--- config.mk ---
export PLATFORM = ihp-sg13g2
export DESIGN_NAME = pulse_oneshot
export DESIGN_NICKNAME = d
export VERILOG_FILES = /design/src/rtl/pulse_oneshot.sv
export SDC_FILE = /design/constraint.sdc
export NUM_CORES = 1
export LEC_CHECK = 0
export BUFFER_PORTS_ARGS = -buffer_cell sg13g2_buf_2
export CAP_MARGIN = 20
export CELL_PAD_IN_SITES_DETAIL_PLACEMENT = 0
export CELL_PAD_IN_SITES_GLOBAL_PLACEMENT = 1
export CORE_MARGIN = 35
export CORE_UTILIZATION = 25
export DETAILED_ROUTE_END_ITERATION = 6
export PLACE_DENSITY = 0.56
export SYNTH_ARGS = -nofsm -noshare
export SYNTH_HDL_FRONTEND = slang
export SYNTH_SLANG_ARGS = --single-unit
--- constraint.sdc ---
create_clock -name clk -period 2.68 [get_ports clk]
set_input_delay 0.536 -clock clk [delete_from_list [all_inputs] [get_ports clk]]
set_output_delay 0.536 -clock clk [all_outputs]
set_load 0.01 [all_outputs]
--- src/rtl/pulse_oneshot.sv ---
// Per-channel leading-edge one-shot with programmable dead time and sticky miss flags.
// Define ONESHOT_SYNC_EN to pass each channel through a 2-flop synchronizer first.
module pulse_oneshot #(
    parameter int unsigned WIDTH   = 48,
    parameter int unsigned HOLDOFF = 4,
    parameter int unsigned CNT_W   = 8
) (
    input  logic             clk,
    input  logic             rst_n,
    input  logic [WIDTH-1:0] in,
    input  logic             clr_miss,
    output logic [WIDTH-1:0] out,
    output logic [WIDTH-1:0] armed,
    output logic [WIDTH-1:0] miss
);

    localparam logic [CNT_W-1:0] HOLD_LOAD = CNT_W'(HOLDOFF - 1);

    typedef enum logic [1:0] {
        ARMED    = 2'd0,
        HOLD     = 2'd1,
        WAIT_LOW = 2'd2
    } state_t;

    logic [WIDTH-1:0] s;
    logic [WIDTH-1:0] s_d;
    logic [WIDTH-1:0] rise;

    state_t           state      [WIDTH];
    state_t           state_next [WIDTH];
    logic [CNT_W-1:0] cnt        [WIDTH];
    logic [CNT_W-1:0] cnt_next   [WIDTH];
    logic [WIDTH-1:0] out_next;
    logic [WIDTH-1:0] armed_next;
    logic [WIDTH-1:0] miss_next;

`ifdef ONESHOT_SYNC_EN
    logic [WIDTH-1:0] sync1;
    logic [WIDTH-1:0] sync2;

    // Two-stage synchronizer for asynchronous discriminator lines
    always_ff @(posedge clk or negedge rst_n) begin
        if (!rst_n) begin
            sync1 <= '0;
            sync2 <= '0;
        end else begin
            sync1 <= in;
            sync2 <= sync1;
        end
    end

    assign s = sync2;
`else
    assign s = in;
`endif

    always_ff @(posedge clk or negedge rst_n) begin
        if (!rst_n) begin
            s_d <= '0;
        end else begin
            s_d <= s;
        end
    end

    assign rise = s & ~s_d;

    // State, counter and output registers
    always_ff @(posedge clk or negedge rst_n) begin
        if (!rst_n) begin
            for (int i = 0; i < int'(WIDTH); i++) begin
                state[i] <= ARMED;
                cnt[i]   <= '0;
            end
            out   <= '0;
            armed <= '1;
            miss  <= '0;
        end else begin
            for (int i = 0; i < int'(WIDTH); i++) begin
                state[i] <= state_next[i];
                cnt[i]   <= cnt_next[i];
            end
            out   <= out_next;
            armed <= armed_next;
            miss  <= miss_next;
        end
    end

    // Per-channel next state; ARMED fires on level since it is only entered with s low
    always_comb begin
        state_next = state;
        cnt_next   = cnt;
        out_next   = '0;
        armed_next = '0;
        miss_next  = miss & ~{WIDTH{clr_miss}};
        for (int i = 0; i < int'(WIDTH); i++) begin
            case (state[i])
                ARMED: begin
                    if (s[i]) begin
                        out_next[i]   = 1'b1;
                        cnt_next[i]   = HOLD_LOAD;
                        state_next[i] = HOLD;
                    end
                end
                HOLD: begin
                    if (cnt[i] != '0) begin
                        cnt_next[i] = cnt[i] - CNT_W'(1);
                    end else if (s[i]) begin
                        state_next[i] = WAIT_LOW;
                    end else begin
                        state_next[i] = ARMED;
                    end
                end
                WAIT_LOW: begin
                    if (!s[i]) begin
                        state_next[i] = ARMED;
                    end
                end
                default: begin
                    state_next[i] = ARMED;
                end
            endcase
            if (rise[i] && (state[i] != ARMED)) begin
                miss_next[i] = 1'b1;
            end
            armed_next[i] = (state_next[i] == ARMED);
        end
    end

endmodule

# Word level (Yosys, flattened, before mapping)

Cells that the tools add are included.
Widths: inputs -> output; s select.

Register bits: 672
Bits in latches: 0
RAM bits: 0
ROM bits: 0
Input port bits: 51
Output and inout bits: 144
Logic and storage cells: 1208
Memories: 0

$add $sub $neg: 48
Multiply operators: 0
Div/mod/pow operators: 0
$lt $le $gt $ge: 0
Equality and inequality tests: 192
Shift operators: 0
Muxes and demuxes: 528
Bitwise logic cells: 4
Reductions and logical operators: 336

Operator list:

| cell                | count |
|---|---|
| $mux 8              | 96 |
| $pmux 8 s2          | 48 |
| $mux 2              | 192 |
| $reduce_bool 8->1   | 48 |
| $sub 8x1->8 const B | 48 |
| $pmux 2 s3          | 48 |
| $logic_not 2->1     | 96 |
| $ne 2x2->1 const B  | 96 |
| $reduce_bool 2->1   | 96 |
| $mux 1              | 144 |
| $reduce_and 3->1    | 48 |
| $and 48x48->48      | 2 |
| $eq 2x1->1 const B  | 48 |
| $eq 2x2->1 const B  | 48 |
| $not 48->48         | 2 |
| $logic_and 1x1->1   | 48 |

# Depth between registers and ports, before layout

Gate-level depths: netlist of run 1.

Depth after elaboration: 4
Depth in mapped cells: 8
Mapped depth without buffers: 5

# Worst setup path after synthesis of run 1

No wires, ideal clock.

Path type: input to register
Start point: in in[1]
End point: reg cnt[369] (netlist name)
Setup time: 138 ps
Arrival: 985 ps
Required time: 2542 ps
Slack: 1557 ps
Stages on the path: 6
Buffers on the path: 2
Cells stage by stage: buf_1 > nand2_1 > buf_1 > inv_1 > nor2_1 > a221oi_1

Cells in the longest elaborated chain, start to end: 2

Ends and longest elaborated chain:

| item                            | RTL line | text |
|---|---|---|
| from (decl)                     | 10       | `input logic [WIDTH-1:0] in,` |
| $ne 2x2->1 (no line)            | n/a      |  |
| $reduce_and 3->1 (no line)      | n/a      |  |
| to (signal, indexed assignment) | 80       | `cnt[i] <= cnt_next[i];` |
| to (decl)                       | 31       | `logic [CNT_W-1:0] cnt [WIDTH];` |

No other way between the ends.
A chain may end at the register's enable or synchronous reset.

# Worst setup path after layout of run 1

Start point: reg armed[31]
End point: out armed[31]

RTL lines:

| item                   | RTL line | text |
|---|---|---|
| from (decl)            | 13       | `output logic [WIDTH-1:0] armed,` |
| from (signal assigned) | 83       | `armed <= armed_next;` |

No word-level cell between the ends.

==> results of run 1 <==
[sequential cells by signal, summed over array words and instances, names as in the netlist]
| name | cells |
|---|---|
| armed | 48 |
| out | 48 |
| miss | 48 |
| s_d | 48 |
| state | 96 |
| cnt | 384 |
[per-layer routing]
layer,vias to the layer above,track usage
Metal5,-,0
Metal4,2,0.000333
Metal2,10300,0.102
Metal3,91,0.0678
Metal1,12400,-
[final timing paths]
kind | depth (start not counted) | slack, ps | end
min in group asynchronous | 2 | 640 | cnt[185]$_DFFE_PN0P_
setup reg to reg | 4 | 1460 | cnt[254]$_DFFE_PN0P_
setup / recovery | 2 | 1350 | armed[31]
hold reg to reg | 2 | 290 | cnt[274]$_DFFE_PN0P_
max in group asynchronous | 5 | 1380 | cnt[244]$_DFFE_PN0P_
hold / removal | 2 | 290 | cnt[274]$_DFFE_PN0P_
[cell usage after synthesis (32+ instances only)]
master,n
buf_1,356
nor3_1,126
nand3_1,201
nor4_2,35
dfrbpq_1,672
mux2_1,76
nor2b_1,131
inv_1,215
or4_1,44
a221oi_1,36
o21ai_1,326
a21oi_1,162
buf_2,143
nand2_1,197
and3_1,32
and2_1,82
nor3_2,33
nand3b_1,35
a21o_1,40
nand2b_1,242
or3_1,44
xor2_1,36
nor2_1,233
a22oi_1,63
[critical path: stages, from the launching register on]
cell and delay [ps]:
dfrbpq_1 280, inv_1 60, buf_2 90
[where the power goes]
part | internal [uW] | switching (uW) | total, uW
Clock | 6110 | 3090 | 9210
Sequential | 15400 | 829 | 16200
Combinational | 1950 | 2670 | 4620
[layout by cell type (no fill, tap or decap), drive strengths merged]
master and n:
a21o 40, a21oi 162, a221oi 36, a22oi 63, and2 82, and3 32, and4 1, buf 462
dfrbpq 672, inv 216, mux2 77, nand2 216, nand2b 242, nand3 201, nand3b 35, nand4 6
nor2 241, nor2b 131, nor3 159, nor4 59, o21ai 326, or2 17, or3 45, or4 44
xor2 36
[cells by family (layout without fill, tap and decap cells)]
| logic type | Yosys count | count (layout) | synth area share |
|---|---|---|---|
| DFF | 672 | 672 | 0.542 |
| AOI/OAI and AO/OA | 627 | 627 | 0.101 |
| xor gates and xnor gates | 36 | 36 | 0.00860 |
| and+or+nand+nor | 1511 | 1511 | 0.236 |
| buffers and inverters | 737 | 678 | 0.0890 |
| muxes | 77 | 77 | 0.0230 |
[metrics by stage]
stage,hold slack [ps],power (uW)
6_report,286,30100
5_1_grt,67.5,31500
4_1_cts,85.4,30400
3_5_place_dp,282,21100
3_3_place_gp,283,21100
2_1_floorplan,265,19900
[cell type report]
| class | count | area share |
|---|---|---|
| sequential | 672 | 0.509 |
| multi-input combinational | 2251 | 0.347 |
| clock buffer | 113 | 0.0793 |
| timing repair buffer | 349 | 0.0462 |
| inverter | 216 | 0.0182 |
==> impl_metrics.tcl, run 1 <==
set metrics [dict create \
    drc 0 \
    yosys_most_used_dff "dfrbpq_1" \
    nets 3642 \
    yosys.area.top_type_share 0.542 \
    synth_area_leaders "dfrbpq_1 (54%), o21ai_1 (4.9%), buf_1 (4.3%)" \
    drv_cap 0 \
    synth_seq_cells 672 \
    routedWlPerCell_um 28.7 \
    hold_class "flip-flop to flip-flop" \
    regToRegStartpoint "state[62]$_DFF_PN0_" \
    route.metal4.wl_um 970 \
    cp_data_arrival_time_ps 790 \
    slew_headroom 0.852 \
    cp.required_ps 2140 \
    highest-signal-layer "Metal5" \
    antenna_found_initial 1 \
    start_util 0.253 \
    synthCells 3660 \
    ioPinCount 195 \
    syn_nets 3711 \
    core_area_um2 240000 \
    routed_wirelength_mm 103 \
    area_delta_synth_final_pct 6.38 \
    rsz0062_at_grt "false" \
    nFillCells 16100 \
    post-route-min-period_ps 1330 \
    yosysTopAreaCell "dfrbpq_1" \
    cts_buffer_depth 3 \
    grt_pass1_vias 24200 \
    worst_slack_ps 1350 \
    postLayoutCoreUtil 0.269 \
    p_leak_uw 11.4 \
    power_density_nw_per_um2 465 \
    drive_above_1_share 0.119 \
    cts-htree-levels 4 \
    die-area_um2 317000 \
    cts_sinks 672 \
    grt_usage 0.0419 \
    yosys_warnings 1 \
    drt-metal2-wl_mm 57.4 \
    vias 22900 \
    viasPerCell 6.35 \
    drtAntennaViolNets 0 \
    instances_no_fill 3601 \
    clock-skew-final_ps 10.9 \
    cts_setup_buffers 0 \
    tns_ps 0 \
    die_width_um 563 \
    fmax_ghz 0.754 \
    n_tap_cell 0 \
    setup.worst_path.start_class "flip-flop" \
    tightestPinTransition_ps 371 \
    cts_tree "built" \
    routed-wl-metal3_mm 45.1 \
    status "complete, but fails checks" \
    cp-end-kind "output port" \
    cts.root.buffer_cell "buf_16" \
    multi_input_area_um2 22400 \
    worst-path-max-fanout 1 \
    hpwlAfterDp_mm 75.9 \
    cts_hold_buf 0 \
    die_h_um 563 \
    post_cts_resized 0 \
    crit_start "armed[31]$_DFF_PN1_" \
    place.gp.congestion 0.496 \
    clk_pin_slew_ps 30 \
    grt_max_degree 17 \
    violations "fanout limit" \
    finalHoldViolCount 0 \
    criticalPathCategory "flip-flop to output port" \
    slew_violations 0 \
    placed_cell_area_um2 59500 \
    insertion_delay_ps 370 \
    peakVddDrop_v 0.0221 \
    syn_avg_cell_area_um2 16.6 \
    yosysSeqAreaShare 0.542 \
    grt_pass1_wl_mm 163 \
    setup_viol 0 \
    dpl.cell_count 3488 \
    seq_area_um2 32900 \
    period_share 0.495 \
    drt_iter0_drc 956 \
    grt_remaining_overflow 0 \
    postLayoutCellArea_um2 64600 \
    rows 129 \
    firstDrtPassIters 4 \
    diodes 0 \
    port_buffers 194 \
    synth_area_um2 60800 \
    synth.distinct_cells 35 \
    place_ws_ps 906 \
    drv_fanout 1 \
    hold_path_startpoint "cnt[274]$_DFFE_PN0P_" \
    cts-buffers-inserted 101 \
]
No activity file was read; power rests on OpenSTA's default activity.
==> inputs of run 2 (changes only) <==
--- a/config.mk
+++ b/config.mk
@@ -12,7 +12,7 @@
 export CORE_MARGIN = 35
 export CORE_UTILIZATION = 25
 export DETAILED_ROUTE_END_ITERATION = 6
-export PLACE_DENSITY = 0.56
+export PLACE_DENSITY = 0.57
 export SYNTH_ARGS = -nofsm -noshare
 export SYNTH_HDL_FRONTEND = slang
 export SYNTH_SLANG_ARGS = --single-unit
==> constraint.sdc (replaced) <==
create_clock -name clk -period 1.1 [get_ports clk]
set_input_delay 0.22 -clock clk [delete_from_list [all_inputs] [get_ports clk]]
set_output_delay 0.22 -clock clk [all_outputs]
set_load 0.01 [all_outputs]
==> run 2 against run 1 <==
  * The run still ends with fanout limit unresolved
  * Core utilization increased by 1.2 points
  * Hold slack worse by 150 ps
  * Via count up 3.6%
  * Register-to-register slack got worse by 1400 ps
  * Routed wire length decreased by 1.5%
  * Total power is 150% higher
  * Setup slack worse by 1300 ps
  * Final cell count increased by 6.5%
  * Critical path depth increased by 2
  * Combinational power grew to 2.7 times the previous value
  * Clock skew up 1.9 ps
  * Global-route usage decreased by 0.073 points
  * Critical endpoint is now cnt[190]$_DFFE_PN0P_
==> impl_metrics.tcl, run 2 (synthesis results as in run 1) <==
set metrics [dict create \
    port_buffers 194 \
    period_share 0.943 \
    cp_data_arrival_time_ps 1280 \
    dpl.cell_count 3674 \
    die_h_um 563 \
    cp-end-kind "flip-flop" \
    rows 129 \
    hpwlAfterDp_mm 75.4 \
    instances_no_fill 3836 \
    grt_pass1_vias 24900 \
    routedWlPerCell_um 26.6 \
    critical_path.cell_chain "nor2b_1, nand3_1, nor2_1, mux2_1" \
    cts_tree "built" \
    power_density_nw_per_um2 1100 \
    cp.required_ps 1340 \
    ioPinCount 195 \
    largest_register_ffs 384 \
    hold_class "primary input to flip-flop" \
    drv_cap 0 \
    critPathMaxStageDelay_ps 220 \
    path_buf_inv 0 \
    grt_usage 0.0411 \
    place.gp.congestion 0.499 \
    top_register "cnt" \
    reg_top3 "cnt x384, state x96" \
    seq_area_um2 32900 \
    min_path_cells 2 \
    reg2reg_depth 4 \
    post-route-min-period_ps 1040 \
    mostFrequentLayoutCells "dfrbpq_1 (667), o21ai_1 (326), buf_2 (249), nand2b_1 (242), buf_1 (240)" \
    whs_ps 135 \
    vias 23700 \
    setup.worst_path.start_class "flip-flop" \
    worst-path-max-fanout 5 \
    start_util 0.253 \
    slew_violations 0 \
    viasPerCell 6.18 \
    critPathSlowestCell "nor2b_1" \
    grt_remaining_overflow 0 \
    rsz0062_at_grt "false" \
    cts-buffers-inserted 101 \
    grt_max_degree 17 \
    core_area_um2 240000 \
    firstDrtPassIters 5 \
    path_depth 4 \
    peakVddDrop_v 0.0155 \
    status "complete, but fails checks" \
    cts_sinks 672 \
    tightestPinTransition_ps 285 \
    setup_viol 0 \
    slew_headroom 0.886 \
    postLayoutCoreUtil 0.281 \
    drv_fanout 1 \
    criticalPathCategory "flip-flop to flip-flop" \
    drtAntennaViolNets 0 \
    drt_iter0_drc 831 \
    p_leak_uw 11.2 \
    insertion_delay_ps 370 \
    die_width_um 563 \
    nFillCells 16000 \
    area_delta_synth_final_pct 11.0 \
    multi_input_area_um2 22400 \
    die-area_um2 317000 \
    routed_wirelength_mm 102 \
    cp_top_family "simple AND/OR/NAND/NOR gates" \
    clock-skew-final_ps 12.8 \
    diodes 0 \
    clk_pin_slew_ps 20 \
    fmax_ghz 0.964 \
    cts.root.buffer_cell "buf_16" \
    cts_buffer_depth 3 \
    antenna_found_initial 0 \
    final_common_cell "dfrbpq_1" \
    cts-htree-levels 4 \
    grt_pass1_wl_mm 162 \
    drive_above_1_share 0.135 \
    nets 3877 \
    tns_ps 0 \
    violations "fanout limit" \
    drc 0 \
    n_tap_cell 0 \
    finalHoldViolCount 0 \
]
## run 2: cell types whose count changed in the layout (fill, tap and decap cells not counted)
cell           previous run  this run
dfrbpq_2                  0         5
buf_1                   133       240
buf_16                  113       116
buf_2                   210       249
dfrbpq_1                672       667
inv_4                     0         1
inv_1                   215       212
buf_4                     3        19
buf_8                     3        26
inv_2                     1         3
dlygate4sd3_1             0        47
## run 2: path summary, 6_finish.rpt
check	from	endpoint	slack [ps]
min reg2reg	miss[34]$_DFF_PN0_	miss[34]$_DFF_PN0_	290
min in group asynchronous	rst_n	cnt[313]$_DFFE_PN0P_	260
max	state[46]$_DFF_PN0_	cnt[190]$_DFFE_PN0P_	60
max in group asynchronous	rst_n	cnt[127]$_DFFE_PN0P_	280
max reg2reg	state[46]$_DFF_PN0_	cnt[190]$_DFFE_PN0P_	60
min	in[28]	s_d[28]$_DFF_PN0_	140
## run 2: power by group
part | switching, uW | total, uW | internal (uW)
Sequential | 1770 | 39300 | 37500
Clock | 7550 | 22500 | 14900
Combinational | 6860 | 12400 | 5500
Total | 16200 | 74100 | 57900
## run 2: routing by layer
metal   vias to the layer above  track usage  routed length [um]
Metal5                        -            0                   0
Metal4                        0            0                 485
Metal3                       91       0.0687               45400
Metal2                    10700       0.0982               56000
Metal1                    12900            -                   -
## run 2: per-stage QoR
step	power [uW]	area, um2	setup WS [ps]
after global placement	52100	61500	56.7
after detailed placement	52000	61500	-182
final	74100	67500	62.5
after CTS	75000	67400	18.6
after floorplan	48500	60800	49.6
after global routing	77600	67500	1.00
## run 2: area by class of cell
cell class                      instances  area share
Clock buffer                          113      0.0760
Inverter                              216      0.0176
Multi-Input combinational cell       2251       0.332
Sequential cell                       672       0.488
Timing Repair Buffer                  584      0.0859
## run 2: what timing repair did
action	in CTS	in global routing
hold endpoints to repair	193	0
setup endpoints to repair	4	8
hold buffers	47	0
setup buffers	0	2
gates resized for setup	4	10
pin swaps	0	4
